This run uses the ASAP7 PDK with modified .lib files. The gates' delay, capacitance and power values were changed, so the results differ from those of the original ASAP7. The other PDK files (.lef, .gds, wire RC) are unchanged.

$ cat src/rtl/usb_seq_pkg.sv
// Shared types and address constants for the USB access sequencer.
// Address encoding on the slave port is {port, is_cmd}.
package usb_seq_pkg;

  typedef enum logic [2:0] {
    S_IDLE,
    S_CMD,
    S_GAP,
    S_DATA,
    S_DONE
  } state_t;

  localparam logic [1:0] ADDR_HC_DATA = 2'd0;
  localparam logic [1:0] ADDR_HC_CMD  = 2'd1;
  localparam logic [1:0] ADDR_DC_DATA = 2'd2;
  localparam logic [1:0] ADDR_DC_CMD  = 2'd3;

endpackage

$ cat src/rtl/usb_rr_arbiter.sv
// Two-way round-robin arbiter; pointer remembers the last winner.
// On a tie the requester that did not win last time is granted.
module usb_rr_arbiter (
  input  logic       clk,
  input  logic       reset,
  input  logic [1:0] req,
  input  logic       grant_en,
  output logic [1:0] grant
);

  logic ptr;

  always_comb begin
    grant = req;
    if (req == 2'b11)
      grant = ptr ? 2'b01 : 2'b10;
  end

  always_ff @(posedge clk or negedge reset) begin
    if (!reset)
      ptr <= 1'b1;
    else if (grant_en && |req)
      ptr <= grant[1];
  end

endmodule

$ cat src/rtl/usb_access_sequencer.sv
// Shares the USB OTG slave between two requesters and turns each grant
// into a command write, settling gaps and one or two data accesses.
module usb_access_sequencer
  import usb_seq_pkg::*;
#(
  parameter int GAP_CYCLES = 6
) (
  input  logic        clk,
  input  logic        reset,
  input  logic        r0_req,
  input  logic        r0_port,
  input  logic        r0_write,
  input  logic        r0_wide,
  input  logic [15:0] r0_cmd,
  input  logic [31:0] r0_wdata,
  output logic        r0_ack,
  output logic [31:0] r0_rdata,
  input  logic        r1_req,
  input  logic        r1_port,
  input  logic        r1_write,
  input  logic        r1_wide,
  input  logic [15:0] r1_cmd,
  input  logic [31:0] r1_wdata,
  output logic        r1_ack,
  output logic [31:0] r1_rdata,
  output logic        busy,
  output logic [1:0]  m_address,
  output logic        m_chipselect,
  output logic        m_read,
  output logic        m_write,
  output logic [15:0] m_writedata,
  input  logic [15:0] m_readdata
);

  localparam int CW = (GAP_CYCLES > 1) ? $clog2(GAP_CYCLES) : 1;
  localparam logic [CW-1:0] GAP_LOAD = CW'(GAP_CYCLES - 1);

  state_t        state, state_nxt;
  logic [CW-1:0] cnt;
  logic [1:0]    idx;
  logic          who;
  logic          l_port;
  logic          l_write;
  logic          l_wide;
  logic [15:0]   l_cmd;
  logic [31:0]   l_wdata;
  logic [31:0]   rbuf, rbuf_nxt;
  logic          cap;
  logic          cap_slot;
  logic [1:0]    grant;
  logic          remain;
  logic          start;
  logic          finish;

  usb_rr_arbiter u_arb (
    .clk      (clk),
    .reset    (reset),
    .req      ({r1_req, r0_req}),
    .grant_en (state == S_IDLE),
    .grant    (grant)
  );

  assign remain = (idx == 2'd0) || (l_wide && idx == 2'd1);
  assign start  = (state == S_IDLE) && |grant;
  assign finish = (state == S_GAP) && (cnt == '0) && !remain;
  assign busy   = (state != S_IDLE);
  assign r0_ack = (state == S_DONE) && !who;
  assign r1_ack = (state == S_DONE) && who;

  always_comb begin
    state_nxt = state;
    unique case (state)
      S_IDLE: if (start) state_nxt = S_CMD;
      S_CMD:  state_nxt = S_GAP;
      S_GAP:  if (cnt == '0) state_nxt = remain ? S_DATA : S_DONE;
      S_DATA: state_nxt = S_GAP;
      S_DONE: state_nxt = S_IDLE;
      default: state_nxt = S_IDLE;
    endcase
  end

  always_comb begin
    m_chipselect = 1'b0;
    m_read       = 1'b0;
    m_write      = 1'b0;
    m_address    = 2'd0;
    m_writedata  = 16'd0;
    if (state == S_CMD) begin
      m_chipselect = 1'b1;
      m_write      = 1'b1;
      m_address    = l_port ? ADDR_DC_CMD : ADDR_HC_CMD;
      m_writedata  = l_cmd;
    end else if (state == S_DATA) begin
      m_chipselect = 1'b1;
      m_address    = l_port ? ADDR_DC_DATA : ADDR_HC_DATA;
      m_read       = !l_write;
      m_write      = l_write;
      if (l_write)
        m_writedata = idx[0] ? l_wdata[31:16] : l_wdata[15:0];
    end
  end

  // Slave returns read data the cycle after the strobe.
  always_comb begin
    rbuf_nxt = rbuf;
    if (state == S_GAP && cap) begin
      if (cap_slot) rbuf_nxt[31:16] = m_readdata;
      else          rbuf_nxt[15:0]  = m_readdata;
    end
  end

  always_ff @(posedge clk or negedge reset) begin
    if (!reset) begin
      state    <= S_IDLE;
      cnt      <= '0;
      idx      <= 2'd0;
      who      <= 1'b0;
      l_port   <= 1'b0;
      l_write  <= 1'b0;
      l_wide   <= 1'b0;
      l_cmd    <= 16'd0;
      l_wdata  <= 32'd0;
      rbuf     <= 32'd0;
      cap      <= 1'b0;
      cap_slot <= 1'b0;
      r0_rdata <= 32'd0;
      r1_rdata <= 32'd0;
    end else begin
      state <= state_nxt;
      rbuf  <= rbuf_nxt;
      cap   <= (state == S_DATA) && !l_write;
      if (start) begin
        who     <= grant[1];
        l_port  <= grant[1] ? r1_port  : r0_port;
        l_write <= grant[1] ? r1_write : r0_write;
        l_wide  <= grant[1] ? r1_wide  : r0_wide;
        l_cmd   <= grant[1] ? r1_cmd   : r0_cmd;
        l_wdata <= grant[1] ? r1_wdata : r0_wdata;
        idx     <= 2'd0;
        rbuf    <= 32'd0;
      end
      if (state == S_CMD || state == S_DATA)
        cnt <= GAP_LOAD;
      else if (state == S_GAP && cnt != '0)
        cnt <= cnt - 1'b1;
      if (state == S_DATA) begin
        idx      <= idx + 2'd1;
        cap_slot <= idx[0];
      end
      // Result lands as DONE is entered so it is valid with the ack.
      if (finish && !l_write) begin
        if (who)
          r1_rdata <= l_wide ? rbuf_nxt : {16'd0, rbuf_nxt[15:0]};
        else
          r0_rdata <= l_wide ? rbuf_nxt : {16'd0, rbuf_nxt[15:0]};
      end
    end
  end

endmodule
$ cat config.mk
export PLATFORM = asap7
export DESIGN_NAME = usb_access_sequencer
export DESIGN_NICKNAME = d
export VERILOG_FILES = /design/src/rtl/usb_seq_pkg.sv /design/src/rtl/usb_rr_arbiter.sv /design/src/rtl/usb_access_sequencer.sv
export SDC_FILE = /design/constraint.sdc
export NUM_CORES = 1
export LEC_CHECK = 0
export ABC_AREA = 1
export BUFFER_PORTS_ARGS = -buffer_cell BUFx4_ASAP7_75t_R
export CAP_MARGIN = 20
export CORE_ASPECT_RATIO = 2
export CORE_MARGIN = 1
export CORE_UTILIZATION = 50
export CORNER = TC
export CTS_BUF_LIST = BUFx8_ASAP7_75t_R
export DETAILED_ROUTE_END_ITERATION = 8
export HOLD_SLACK_MARGIN = 6.0
export PLACE_DENSITY = 0.84
export SYNTH_ARGS = -nofsm -noshare
export SYNTH_HDL_FRONTEND = slang
export SYNTH_HIERARCHICAL = 1
export SYNTH_MINIMUM_KEEP_SIZE = 0
export SYNTH_SLANG_ARGS = --single-unit
export TC_NLDM_LIB_FILES = /design/modified/asap7sc7p5t_AO_RVT_TT_nldm_211120.lib /design/modified/asap7sc7p5t_INVBUF_RVT_TT_nldm_220122.lib /design/modified/asap7sc7p5t_OA_RVT_TT_nldm_211120.lib /design/modified/asap7sc7p5t_SIMPLE_RVT_TT_nldm_211120.lib /design/modified/asap7sc7p5t_SEQ_RVT_TT_nldm_220123.lib
$ cat constraint.sdc
# times in ps, capacitances in fF
create_clock -name clk -period 460 [get_ports clk]
set_clock_uncertainty 15 [all_clocks]
set_input_delay 138 -clock clk [delete_from_list [all_inputs] [get_ports clk]]
set_output_delay 138 -clock clk [all_outputs]
set_load 5 [all_outputs]
$ cat asap7_excerpts/config.mk
# Some lines of asap7/config.mk
# The design's config.mk overrides what is set with ?=.
export DONT_USE_CELLS          = *x1p*_ASAP7* *xp*_ASAP7*
export DONT_USE_CELLS          += SDF* ICG*
export MIN_ROUTING_LAYER       ?= M2
export MIN_CLK_ROUTING_LAYER   ?= M4
export MAX_ROUTING_LAYER       ?= M7
$ cat asap7_excerpts/tech.lef
# Some lines of asap7/lef/asap7_tech_1x_201209.lef
LAYER M1
  TYPE ROUTING ;
  DIRECTION VERTICAL ;
  PITCH 0.036 ;
  WIDTH 0.018 ;
END M1
LAYER M2
  TYPE ROUTING ;
  DIRECTION HORIZONTAL ;
  WIDTH 0.018 ;
  PITCH 0.045 0.036 ;
END M2
LAYER M3
  TYPE ROUTING ;
  DIRECTION VERTICAL ;
  PITCH 0.036 ;
  WIDTH 0.018 ;
END M3
LAYER M4
  TYPE ROUTING ;
  DIRECTION HORIZONTAL ;
  PITCH 0.048 ;
  WIDTH 0.024 ;
END M4
LAYER M5
  TYPE ROUTING ;
  DIRECTION VERTICAL ;
  PITCH 0.048 ;
  WIDTH 0.024 ;
END M5
LAYER M6
  TYPE ROUTING ;
  DIRECTION HORIZONTAL ;
  PITCH 0.064 ;
  WIDTH 0.032 ;
END M6
LAYER M7
  TYPE ROUTING ;
  DIRECTION VERTICAL ;
  PITCH 0.064 ;
  WIDTH 0.032 ;
  TYPE ROUTING ;
  DIRECTION VERTICAL ;
END M7
# Some lines of asap7/lef/asap7sc7p5t_28_R_1x_220121a.lef
SITE asap7sc7p5t
  CLASS CORE ;
  SIZE 0.054 BY 0.270 ;
END asap7sc7p5t
$ cat asap7_excerpts/setRC.tcl
# Some lines of asap7/setRC.tcl
# kohm/um and fF/um, for estimates until the routed wires are extracted.
set_layer_rc -layer M2 -resistance 4.62311E-02 -capacitance 1.84542E-01
set_layer_rc -layer M3 -resistance 3.63251E-02 -capacitance 1.53955E-01
set_layer_rc -layer M4 -resistance 2.03083E-02 -capacitance 1.89434E-01
set_layer_rc -layer M5 -resistance 1.93005E-02 -capacitance 1.71593E-01
set_layer_rc -layer M6 -resistance 1.18619E-02 -capacitance 1.76146E-01
set_layer_rc -layer M7 -resistance 1.25311E-02 -capacitance 1.47030E-01
set_wire_rc -signal -resistance 3.23151E-02 -capacitance 1.73323E-01
set_wire_rc -clock -resistance 5.13971E-02 -capacitance 1.44549E-01
$ cat asap7_excerpts/modified/cells.lib
/* modified .lib: these are not the original PDK's values */
/* An excerpt, not the whole library; the values are the modified ones that the flow read. It holds,
   for a selection of cell families, the type with the most instances after synthesis (run 1). It
   also covers part of the worst setup path after synthesis (run 1). Some of that path's arcs have
   their delay table, with only the index points near the path's slews and loads. Of an arc's
   conditions, only those that set its delay on the path are kept. The other tables are samples, cut
   to their first index points. All files have the units and conditions of the first. Everything
   else is left out. */
/* /design/modified/asap7sc7p5t_AO_RVT_TT_nldm_211120.lib (modified) */
library (asap7sc7p5t_AO_RVT_TT_nldm_211120) {
  delay_model : table_lookup;
  capacitive_load_unit (1,ff);
  leakage_power_unit : "1pW";
  time_unit : "1ps";
  voltage_unit : "1V";
  input_threshold_pct_fall : 50;
  input_threshold_pct_rise : 50;
  nom_voltage : 0.7;
  output_threshold_pct_fall : 50;
  output_threshold_pct_rise : 50;
  slew_lower_threshold_pct_fall : 10;
  slew_lower_threshold_pct_rise : 10;
  slew_upper_threshold_pct_fall : 90;
  slew_upper_threshold_pct_rise : 90;
  lu_table_template (delay_template_7x7_x1) {
    variable_1 : input_net_transition;
    variable_2 : total_output_net_capacitance;
  }
  power_lut_template (power_template_7x7_x1) {
    variable_1 : input_transition_time;
    variable_2 : total_output_net_capacitance;
  }
  cell (AO32x1_ASAP7_75t_R) {
    area : 0.11664;
    pin (Y) {
      direction : output;
      function : "(A1 * A2 * A3) + (B1 * B2)";
      timing () {
        related_pin : "B2";
        timing_sense : positive_unate;
        timing_type : combinational;
        when : "(A1 * A2 * !A3 * B1)";
        cell_fall (delay_template_7x7_x1) {
          index_1 ("20, 40, 80");
          index_2 ("0.72, 1.44");
          values ( \
            "26.2461, 28.9725", \
            "31.5574, 34.2644", \
            "39.8916, 42.7223" \
          );
        }
      }
    }
    pin (A1) {
      direction : input;
      capacitance : 0.477279;
      rise_capacitance : 0.473585;
      fall_capacitance : 0.477279;
    }
    pin (A2) {
      direction : input;
      capacitance : 0.396028;
      rise_capacitance : 0.396028;
      fall_capacitance : 0.392523;
    }
    pin (A3) {
      direction : input;
      capacitance : 0.442061;
      rise_capacitance : 0.442061;
      fall_capacitance : 0.437998;
    }
    pin (B1) {
      direction : input;
      capacitance : 0.420898;
      rise_capacitance : 0.420898;
      fall_capacitance : 0.420885;
    }
    pin (B2) {
      direction : input;
      capacitance : 0.381076;
      rise_capacitance : 0.381076;
      fall_capacitance : 0.3757;
    }
  }
  cell (AOI21x1_ASAP7_75t_R) {
    area : 0.11664;
    leakage_power () {
      value : 59.6707;
    }
    pin (Y) {
      direction : output;
      function : "(!A1 * !B) + (!A2 * !B)";
      internal_power () {
        related_pin : "B";
        when : "(!A1 * !A2)";
        rise_power (power_template_7x7_x1) {
          index_1 ("5, 10, 20");
          index_2 ("0.36, 0.72, 1.44");
          values ( \
            "0.235901, 0.239572, 0.244051", \
            "0.230558, 0.235124, 0.239254", \
            "0.230315, 0.230258, 0.231691" \
          );
        }
      }
    }
    pin (A1) {
      direction : input;
      capacitance : 1.05689;
      rise_capacitance : 1.04389;
      fall_capacitance : 1.05689;
    }
    pin (A2) {
      direction : input;
      capacitance : 0.915125;
      rise_capacitance : 0.915125;
      fall_capacitance : 0.914342;
    }
    pin (B) {
      direction : input;
      capacitance : 1.07765;
      rise_capacitance : 1.07765;
      fall_capacitance : 1.07578;
    }
  }
}
/* /design/modified/asap7sc7p5t_INVBUF_RVT_TT_nldm_220122.lib (modified) */
library (asap7sc7p5t_INVBUF_RVT_TT_nldm_211120) {
  lu_table_template (delay_template_7x7_x1) {
    variable_1 : input_net_transition;
    variable_2 : total_output_net_capacitance;
  }
  cell (BUFx2_ASAP7_75t_R) {
    area : 0.0729;
    leakage_power () {
      value : 66.8487;
    }
    pin (Y) {
      direction : output;
      function : "A";
      timing () {
        related_pin : "A";
        timing_sense : positive_unate;
        timing_type : combinational;
        cell_fall (delay_template_7x7_x1) {
          index_1 ("5, 10, 20");
          index_2 ("2.88, 5.76");
          values ( \
            "23.4543, 29.1907", \
            "25.3149, 31.052", \
            "29.2328, 34.8969" \
          );
        }
      }
    }
    pin (A) {
      direction : input;
      capacitance : 0.544965;
      rise_capacitance : 0.544965;
      fall_capacitance : 0.544915;
    }
  }
  cell (INVx1_ASAP7_75t_R) {
    area : 0.04374;
    leakage_power () {
      value : 37.3459;
    }
    pin (Y) {
      direction : output;
      function : "!A";
    }
    pin (A) {
      direction : input;
      capacitance : 0.77491;
      rise_capacitance : 0.77491;
      fall_capacitance : 0.774559;
    }
  }
  cell (INVx3_ASAP7_75t_R) {
    area : 0.0729;
    pin (Y) {
      direction : output;
      function : "!A";
      timing () {
        related_pin : "A";
        timing_sense : negative_unate;
        timing_type : combinational;
        cell_rise (delay_template_7x7_x1) {
          index_1 ("20, 40, 80, 160");
          index_2 ("2.88, 5.76, 11.52");
          values ( \
            "13.4961, 18.2873, 26.4132", \
            "18.2783, 24.8287, 34.5623", \
            "24.7136, 33.7156, 47.2369", \
            "33.3494, 46.0106, 64.6996" \
          );
        }
      }
    }
    pin (A) {
      direction : input;
      capacitance : 2.20858;
      rise_capacitance : 2.20718;
      fall_capacitance : 2.20858;
    }
  }
}
/* /design/modified/asap7sc7p5t_OA_RVT_TT_nldm_211120.lib (modified) */
library (asap7sc7p5t_OA_RVT_TT_nldm_211120) {
  lu_table_template (delay_template_7x7_x1) {
    variable_1 : input_net_transition;
    variable_2 : total_output_net_capacitance;
  }
  cell (OA21x2_ASAP7_75t_R) {
    area : 0.10206;
    leakage_power () {
      value : 96.0239;
    }
    pin (Y) {
      direction : output;
      function : "(A1 * B) + (A2 * B)";
      timing () {
        related_pin : "A1";
        timing_sense : positive_unate;
        timing_type : combinational;
        cell_rise (delay_template_7x7_x1) {
          index_1 ("5, 10");
          index_2 ("1.44, 2.88, 5.76");
          values ( \
            "30.0799, 35.3392, 44.4674", \
            "32.2488, 37.5045, 46.6214" \
          );
        }
      }
    }
    pin (A1) {
      direction : input;
      capacitance : 0.798745;
      rise_capacitance : 0.787889;
      fall_capacitance : 0.798745;
    }
    pin (A2) {
      direction : input;
      capacitance : 0.842243;
      rise_capacitance : 0.840851;
      fall_capacitance : 0.842243;
    }
    pin (B) {
      direction : input;
      capacitance : 0.824622;
      rise_capacitance : 0.824622;
      fall_capacitance : 0.81376;
    }
  }
}
/* /design/modified/asap7sc7p5t_SIMPLE_RVT_TT_nldm_211120.lib (modified) */
library (asap7sc7p5t_SIMPLE_RVT_TT_nldm_211120) {
  lu_table_template (delay_template_7x7_x1) {
    variable_1 : input_net_transition;
    variable_2 : total_output_net_capacitance;
  }
  power_lut_template (power_template_7x7_x1) {
    variable_1 : input_transition_time;
    variable_2 : total_output_net_capacitance;
  }
  cell (AND2x2_ASAP7_75t_R) {
    area : 0.08748;
    leakage_power () {
      value : 70.3994;
    }
    pin (Y) {
      direction : output;
      function : "(A * B)";
      timing () {
        related_pin : "A";
        timing_sense : positive_unate;
        timing_type : combinational;
        cell_rise (delay_template_7x7_x1) {
          index_1 ("5, 10, 20");
          index_2 ("1.44, 2.88, 5.76");
          values ( \
            "26.2929, 31.1413, 39.565", \
            "27.9319, 32.7657, 41.2218", \
            "31.0556, 35.881, 44.3155" \
          );
        }
      }
    }
    pin (A) {
      direction : input;
      capacitance : 0.691156;
      rise_capacitance : 0.691156;
      fall_capacitance : 0.672247;
    }
    pin (B) {
      direction : input;
      capacitance : 0.75264;
      rise_capacitance : 0.752216;
      fall_capacitance : 0.75264;
    }
  }
  cell (NAND2x1_ASAP7_75t_R) {
    area : 0.08748;
    leakage_power () {
      value : 33.7571;
    }
    pin (Y) {
      direction : output;
      function : "(!A) + (!B)";
      timing () {
        related_pin : "A";
        timing_sense : negative_unate;
        timing_type : combinational;
        cell_rise (delay_template_7x7_x1) {
          index_1 ("5, 10");
          index_2 ("0.72, 1.44, 2.88");
          values ( \
            "10.2733, 13.2079, 18.9316", \
            "11.9716, 15.0025, 20.707" \
          );
        }
      }
    }
    pin (A) {
      direction : input;
      capacitance : 0.980281;
      rise_capacitance : 0.980281;
      fall_capacitance : 0.944431;
    }
    pin (B) {
      direction : input;
      capacitance : 0.980428;
      rise_capacitance : 0.978955;
      fall_capacitance : 0.980428;
    }
  }
  cell (NOR2x1_ASAP7_75t_R) {
    area : 0.08748;
    leakage_power () {
      value : 45.9552;
    }
    pin (Y) {
      direction : output;
      function : "(!A * !B)";
      internal_power () {
        related_pin : "B";
        rise_power (power_template_7x7_x1) {
          index_1 ("5, 10");
          index_2 ("0.72, 1.44, 2.88");
          values ( \
            "0.285101, 0.290689, 0.294704", \
            "0.276062, 0.28466, 0.287045" \
          );
        }
      }
    }
    pin (A) {
      direction : input;
      capacitance : 1.07146;
      rise_capacitance : 1.03121;
      fall_capacitance : 1.07146;
    }
    pin (B) {
      direction : input;
      capacitance : 1.08838;
      rise_capacitance : 1.08838;
      fall_capacitance : 1.08574;
    }
  }
  cell (NOR2x2_ASAP7_75t_R) {
    area : 0.1458;
    pin (Y) {
      direction : output;
      function : "(!A * !B)";
      timing () {
        related_pin : "A";
        timing_sense : negative_unate;
        timing_type : combinational;
        cell_fall (delay_template_7x7_x1) {
          index_1 ("20, 40, 80");
          index_2 ("5.76, 11.52, 23.04");
          values ( \
            "25.3058, 36.5525, 58.7787", \
            "33.3126, 44.9719, 67.649", \
            "44.9056, 60.451, 84.6596" \
          );
        }
      }
    }
    pin (A) {
      direction : input;
      capacitance : 2.06595;
      rise_capacitance : 1.99302;
      fall_capacitance : 2.06595;
    }
    pin (B) {
      direction : input;
      capacitance : 2.19439;
      rise_capacitance : 2.19439;
      fall_capacitance : 2.18657;
    }
  }
  cell (OR2x2_ASAP7_75t_R) {
    area : 0.08748;
    leakage_power () {
      value : 87.1079;
    }
    pin (Y) {
      direction : output;
      function : "(A) + (B)";
      timing () {
        related_pin : "A";
        timing_sense : positive_unate;
        timing_type : combinational;
        cell_rise (delay_template_7x7_x1) {
          index_1 ("5, 10");
          index_2 ("1.44, 2.88, 5.76");
          values ( \
            "20.3722, 24.0869, 30.7321", \
            "22.3147, 26.047, 32.6952" \
          );
        }
      }
    }
    pin (A) {
      direction : input;
      capacitance : 0.679001;
      rise_capacitance : 0.663914;
      fall_capacitance : 0.679001;
    }
    pin (B) {
      direction : input;
      capacitance : 0.697824;
      rise_capacitance : 0.697824;
      fall_capacitance : 0.696209;
    }
  }
  cell (TIEHIx1_ASAP7_75t_R) {
    area : 0.04374;
    leakage_power () {
      value : 0.648856;
    }
    pin (H) {
      direction : output;
      function : "1";
    }
  }
}
/* /design/modified/asap7sc7p5t_SEQ_RVT_TT_nldm_220123.lib (modified) */
library (asap7sc7p5t_SEQ_RVT_TT_nldm_220123) {
  lu_table_template (delay_template_7x7) {
    variable_1 : input_net_transition;
    variable_2 : total_output_net_capacitance;
  }
  power_lut_template (passive_power_template_7x1) {
    variable_1 : input_transition_time;
  }
  cell (DFFASRHQNx1_ASAP7_75t_R) {
    area : 0.37908;
    leakage_power () {
      value : 173.133;
    }
    pin (QN) {
      direction : output;
      function : "IQN";
      timing () {
        related_pin : "CLK";
        timing_sense : non_unate;
        timing_type : rising_edge;
        cell_rise (delay_template_7x7) {
          index_1 ("5, 10, 20");
          index_2 ("5.76, 11.52");
          values ( \
            "86.2285, 112.692", \
            "88.1139, 114.578", \
            "91.7747, 118.261" \
          );
        }
      }
    }
    pin (CLK) {
      direction : input;
      capacitance : 0.513818;
      rise_capacitance : 0.513818;
      fall_capacitance : 0.511817;
      internal_power () {
        when : "(!D * !RESETN * !SETN * !QN)";
        rise_power (passive_power_template_7x1) {
          index_1 ("5, 10");
          values ( \
            "0.320417, 0.31693" \
          );
        }
      }
    }
    pin (D) {
      direction : input;
      capacitance : 0.623464;
      rise_capacitance : 0.623464;
      fall_capacitance : 0.620218;
    }
    pin (RESETN) {
      direction : input;
      capacitance : 0.821167;
      rise_capacitance : 0.821167;
      fall_capacitance : 0.81843;
    }
    pin (SETN) {
      direction : input;
      capacitance : 1.19819;
      rise_capacitance : 1.19574;
      fall_capacitance : 1.19819;
    }
    ff (IQN,IQNN) {
      clear : "!SETN";
      clocked_on : "CLK";
      next_state : "!D";
      preset : "!RESETN";
    }
  }
}
The following results are with the modified .lib, not the original.
* Cells and area after synthesis (run 1), for the excerpt's cell types
Instances and area:
- AOI21x1 | number 269, total area 31.376 sq um
- INVx1 | number 196, total area 8.573 sq um
- NOR2x1 | number 175, total area 15.309 sq um
- DFFASRHQNx1 | number 159, total area 60.274 sq um
- BUFx2 | number 64, total area 4.666 sq um
- NAND2x1 | number 24, total area 2.100 sq um
- AND2x2 | number 17, total area 1.487 sq um
- AO32x1 | number 16, total area 1.866 sq um
- NOR2x2 | number 4, total area 0.583 sq um
- INVx3 | number 4, total area 0.292 sq um
- OA21x2 | number 2, total area 0.204 sq um
- TIEHIx1 | number 2, total area 0.087 sq um
- OR2x2 | number 1, total area 0.087 sq um
- types not in the excerpt (12) | number 127, total area 13.107 sq um
- all cells | number 1060, total area 140.012 sq um

* Cell delays on the worst setup path before layout (run 1)
Ideal clock, no wire load.
Launch: path kind reg2out, launch clock arrival 0.0 ps
Arcs:
- DFFASRHQNx1 | timing arc CLK to QN, edge in and out rise to rise, input slew 0.0 ps, fanout 5, load capacitance 6.83 fF, cell delay 89.3 ps, output arrival 89.3 ps
- NOR2x2 | timing arc A to Y, edge in and out rise to fall, input slew 78.5 ps, fanout 6, load capacitance 10.81 fF, cell delay 58.0 ps, output arrival 147.2 ps
- INVx3 | timing arc A to Y, edge in and out fall to rise, input slew 65.6 ps, fanout 5, load capacitance 4.63 fF, cell delay 27.3 ps, output arrival 174.6 ps
- NOR2x1 | timing arc B to Y, edge in and out rise to fall, input slew 31.6 ps, fanout 9, load capacitance 3.65 fF, cell delay 31.2 ps, output arrival 205.7 ps
- BUFx3 | timing arc A to Y, edge in and out fall to fall, input slew 41.4 ps, fanout 10, load capacitance 8.55 fF, cell delay 41.4 ps, output arrival 247.1 ps
- AO32x1 | timing arc B2 to Y, edge in and out fall to fall, input slew 26.4 ps, fanout 1, load capacitance 0.54 fF, cell delay 27.3 ps, output arrival 274.4 ps
- BUFx2 | timing arc A to Y, edge in and out fall to fall, input slew 8.6 ps, fanout 1, load capacitance 5.00 fF, cell delay 29.0 ps, output arrival 303.4 ps
At the end point: arrival time 303.4 ps, data required time 307.0 ps, slack 3.6 ps

The following results are with the modified .lib, not the original.
==> impl_metrics.ini, run 1 <==
[run_status]
outcome = finished, violations left
violations = negative setup slack

[synthesis]
yosys-top-cells-area = DFFASRHQNx1 (43%), AOI21x1 (22%), NOR2x1 (11%)
synth_compound_area_share_pct = 29.7
synth_top_area_cell = DFFASRHQNx1
ys.flop_type = DFFASRHQNx1
synth_xor_area_share_pct = 0
netlist.area_leader.share_pct = 43.0
synth_cells = 1060
synthDistinctLibCells = 25
synth_adder_area_share_pct = 0
syn_area_per_cell_sq_um = 0.132
syn_area_sq_um = 140
synth_seq_cells = 159
synth-async-reset-ratio_pct = 100
ys_top_cells_by_count = AOI21x1 (269), INVx1 (196), NOR2x1 (175)
synth_simple_gate_area_share_pct = 15.1
ys_warn_count = 33
yosysSeqAreaShare_pct = 43.0
yosysMostFrequentCell = AOI21x1
synth_comb_area_leader = compound AO/OA/AOI/OAI gates

[route]
drtIter0Drc = 215
drc_errors = 0
via_per_inst = 6.26
drtAntennaViolNets = 0
wl_per_cell_um = 1.97
num_vias = 9901
dr.pass1.iters = 3
routed_wl_mm = 3.11

[timing]
min_period_over_period_pct = 102
finalHoldViolCount = 0
fin_crit_ps = 471
setup_viol = 18
setup_slack_ps = -11.1
maxSlewHeadroom_pct = 19.8
grt_setup_unrepaired = yes
fmax_ghz = 2.12
worst_slew_pin_slew_ps = 257
slew_viol_final = 0

[cts]
hold_buffers = 0
cts-buffers-inserted = 17
cts_buffer_depth = 2
cts_root_buffer = BUFx8
htreeDepth = 4
cts.sinks = 159
path_clk_slew_ps = 22
clkLatencyLatePin_ps = 72
cts_tree = done

[place]
gp_congestion = 0.570
place_ws_ps = 23.3
io_buffers = 209
dp_hpwl_mm = 2.39
dp.cells = 1540

[global_route]
grt_max_degree = 104
grt_pass1_wl_mm = 4.94
grt_overflow = 0
track_usage_pct = 11.0
grt_util_m2_pct = 20.5
busiest_layer = M3
gr-usage-m3_pct = 25.3
grt_pass1_vias = 9573
use_m4_pct = 3.07

[final_layout]
finalNetCount = 1517
layout-drive-gt1-share_pct = 22.5
syn2layout_area_growth_pct = 25.4
final_cells = 1582
n_antenna_cell = 0
fillers = 1426

[floorplanning]
dieArea_sq_um = 355
core_sq_um = 277
num_rows = 87
top_level_ports = 210
die_y_um = 25.7
dieWidth_um = 13.8
start_util_pct = 50.6

[power]
p_sw_share_pct = 46.2
power_density_nw_per_um2 = 15200
seqPwrFrac_pct = 33.8
power_frac_clock_pct = 12.0
p_leak_nw = 69.5
internal-power_mw = 1.43
p_comb_share_pct = 54.2
vdd_drop_max_v = 0.00457
switchingPower_mw = 1.23

[critical_path]
critPathKind = flip-flop to output pin
start_kind = flip-flop
worstPathArrival_ps = 318
critPathMaxFanout = 18
required_ps = 307
end_kind = output pin
reg2reg_slack_ps = 58

[hold_path]
holdCritPathClass = flip-flop to flip-flop

[run]
maxCapViolCount = 0
## power groups by stage
stage / clock, mW / sequential (mW) / combinational [mW]
global placement: 0 / 0.913 / 1.38
CTS: 0.321 / 0.900 / 1.45
detailed placement: 0 / 0.917 / 1.40
floorplan: 0 / 0.906 / 1.14
global route: 0.333 / 0.909 / 1.51
finish: 0.319 / 0.899 / 1.44
## flip-flops by register name (all words and copies together), names as in the netlist, 2 cells and up
register / flops
r1_rdata: 32
rbuf: 32
idx: 2
state: 3
l_wdata: 32
r0_rdata: 32
l_cmd: 16
cnt: 3
## area by class of cell
class                           count  area [sq um]  area share, %
Clock inverter                     15          2.08           1.19
Tie cell                          159          6.95           3.96
Timing Repair Buffer              244          26.1           14.9
Sequential cell                   159          60.3           34.3
Clock buffer                       17          2.97           1.69
Multi-Input combinational cell    612          63.0           35.9
Tap cell                          174          5.07           2.89
Inverter                          202          9.07           5.17
## critical path, cell delays in order, from the launching register on
cell	delay (ps)
DFFASRHQNx1	80
INVx3	19
NOR2x2	18
INVx3	21
NOR2x2	37
AO32x1	38
BUFx4f	25
## placed cells by master, fill, tap and decap left out, types with 10 or more instances in the layout
cell type | Yosys | final
INVx1 | 196 | 191
NOR2x1 | 175 | 173
INVx2 | 2 | 10
AO21x1 | 91 | 91
AND2x2 | 17 | 17
BUFx8 | 0 | 17
BUFx4 | 0 | 190
TIEHIx1 | 2 | 159
NAND2x1 | 24 | 24
AOI21x1 | 269 | 269
AO32x1 | 16 | 16
BUFx6f | 11 | 31
DFFASRHQNx1 | 159 | 159
BUFx3 | 4 | 20
## layer usage
layer	share of wire (%)	wire, um
M2	30	927
M4	8.5	264
M6	0	0
M7	0	0
M5	4.8	150
M3	57	1770
## cells by family (layout without fill, tap and decap cells)
| kind of cell | after synthesis | after routing |
|---|---|---|
| compound gates | 379 | 379 |
| buf+inv | 287 | 478 |
| simple gates | 233 | 233 |
| flops | 159 | 159 |
| other cells | 2 | 159 |
## what timing repair did
action / in CTS / in global routing
setup buffers: 9 / 1
gates cloned: 1 / 0
gates resized for setup: 44 / 3
pin swaps: 1 / 2
endpoints found under the setup margin: 20 / 18
## stage by stage
step	hold WS, ps	setup TNS (ps)	power [mW]	instance area (sq um)	utilization [%]
after CTS	53.4	-203	2.67	175	63.4
after global placement	53.6	0	2.29	168	60.9
after detailed placement	54.2	0	2.31	168	60.9
final	52.9	-144	2.66	176	63.5
after floorplan	59.7	0	2.05	147	-
after global routing	55.0	-380	2.76	176	63.5
## final timing paths
kind | start | endpoint | cells past startpoint
max | state[2] | m_writedata[12] | 6
min | r1_rdata[29] | r1_rdata[29] | 3
max reg2reg | idx[0] | r1_rdata[14] | 8
min reg2reg | r1_rdata[29] | r1_rdata[29] | 3
max in group asynchronous | reset | rbuf[18] | 2
min in group asynchronous | reset | r0_rdata[17] | 1
Note: power is estimated with default switching activity, not from simulation.
==> inputs of run 2 (changes only) <==
--- a/config.mk
+++ b/config.mk
@@ -15,6 +15,7 @@
 export CTS_BUF_LIST = BUFx8_ASAP7_75t_R
 export DETAILED_ROUTE_END_ITERATION = 8
 export HOLD_SLACK_MARGIN = 6.0
+export MAX_ROUTING_LAYER = M5
 export PLACE_DENSITY = 0.84
 export SYNTH_ARGS = -nofsm -noshare
 export SYNTH_HDL_FRONTEND = slang
==> constraint.sdc (replaced) <==
# times in ps, capacitances in fF
create_clock -name clk -period 530 [get_ports clk]
set_clock_uncertainty 15 [all_clocks]
set_input_delay 159 -clock clk [delete_from_list [all_inputs] [get_ports clk]]
set_output_delay 159 -clock clk [all_outputs]
set_load 5 [all_outputs]
The following results are with the modified .lib, not the original.
==> impl_metrics.ini, run 2 (synthesized netlist as in run 1, its figures left out) <==
[floorplanning]
dieWidth_um = 13.8
dieArea_sq_um = 355
num_rows = 87
top_level_ports = 210
die_y_um = 25.7
start_util_pct = 50.6
core_sq_um = 277

[cts]
clkLatencyLatePin_ps = 72
cts_tree = done
htreeDepth = 4
cts_root_buffer = BUFx8
cts_buffer_depth = 2
cts.sinks = 159
cts-buffers-inserted = 17
hold_buffers = 0
path_clk_slew_ps = 22

[place]
gp_congestion = 0.620
dp.cells = 1531
place_ws_ps = 38.1
io_buffers = 209
dp_hpwl_mm = 2.38

[timing]
fin_crit_ps = 524
fmax_ghz = 1.91
slew_viol_final = 0
setup_slack_ps = 5.87
min_period_over_period_pct = 98.9
finalHoldViolCount = 0
finalSetupTns_ps = 0
grt_setup_unrepaired = yes
worst_slew_pin_slew_ps = 274
maxSlewHeadroom_pct = 14.3
setup_viol = 0

[hold_path]
holdCritPathClass = flip-flop to flip-flop
min-delay-start = r1_rdata[31]

[critical_path]
critPathKind = flip-flop to output pin
max_stage_delay_ps = 80
setup.worst_path.start = state[2]
start_kind = flip-flop
cp_slowest_cell = DFFASRHQNx1
worstPathArrival_ps = 350
required_ps = 356
rr_startpoint = l_write
critPathMaxFanout = 18
crit_chain = INVx3, NOR2x2, INVx3, NOR2x2, AO32x1, BUFx4
end_kind = output pin

[power]
power_density_nw_per_um2 = 13100
p_leak_nw = 67.6
vdd_drop_max_v = 0.00378

[route]
drtAntennaViolNets = 0
via_per_inst = 6.29
wl_m4_um = 262
num_vias = 9889
drc_errors = 0
m3_length_mm = 1.77
dr.pass1.iters = 3
wl_m2_um = 939
wl_per_cell_um = 1.97
routed_wl_mm = 3.10
drtIter0Drc = 175

[final_layout]
n_antenna_cell = 0
final_cells = 1573
finalNetCount = 1508
utilization_pct = 62.8
layout-drive-gt1-share_pct = 21.9
syn2layout_area_growth_pct = 24.1
final_cell_mix = AOI21x1 (269), BUFx4 (206), INVx1 (191)
final_common_cell = AOI21x1

[global_route]
grt_pass1_wl_mm = 4.85
grt_overflow = 0
grt_pass1_vias = 9485
grt_max_degree = 104
track_usage_pct = 14.2

[run]
maxCapViolCount = 0

[run_status]
outcome = finished, final reports clean
[run 2: path summary, 6_finish.rpt]
check	to	slack [ps]	depth (start not counted)
worst max register to register	r1_rdata[5]	108	5
max in group asynchronous	l_cmd[11]	258	2
worst min-delay path	r1_rdata[31]	53	3
worst max-delay path	m_writedata[12]	6	6
min in group asynchronous	cap	91	1
worst min register to register	r1_rdata[31]	53	3
[run 2: timing repair]
action | in CTS | in global routing
gates cloned | 1 | 0
pin swaps | 0 | 2
setup buffers | 5 | 4
resized for setup | 7 | 2
setup endpoints to repair | 18 | 16
[run 2: stage by stage]
step	cell area [sq um]	power (mW)	hold slack [ps]
6_report	174	2.28	52.5
3_5_place_dp	167	2.00	54.0
5_1_grt	174	2.36	56.0
2_1_floorplan	147	1.78	59.7
4_1_cts	173	2.28	53.2
3_3_place_gp	167	1.98	53.7
[run 2: per-layer routing]
| layer | global-route usage (%) | vias up | share of wire, % |
|---|---|---|---|
| M1 | - | 3818 | - |
| M2 | 20.7 | 5397 | 30 |
| M3 | 25.2 | 562 | 57 |
| M4 | 3.01 | 112 | 8.5 |
| M5 | 3.64 | 0 | 4.2 |
| M6 | - | 0 | 0 |
| M7 | - | - | 0 |
[run 2: report_power, final]
part | switching, mW | internal [mW] | leakage [nW]
sequential | 0.0869 | 0.692 | 17.6
combinational | 0.805 | 0.418 | 46.6
clock | 0.164 | 0.116 | 3.34
[run 2: area by class of cell]
type,instances,area [sq um]
tie,159,6.95
clock buffer,18,3.15
tap,174,5.07
inverter,202,9.05
multi-input combinational,612,62.9
sequential,159,60.3
timing repair buffer,235,24.3
clock inverter,14,2.01
fill,1425,103
[run 2: worst max-delay path, delay by kind of cell (launching register included)]
kind,cells,cell delay [ps]
AND/OR/NAND/NOR,2,68
buffers and inverters,3,81
AO/OA/AOI/OAI,1,38
flip-flops,1,80
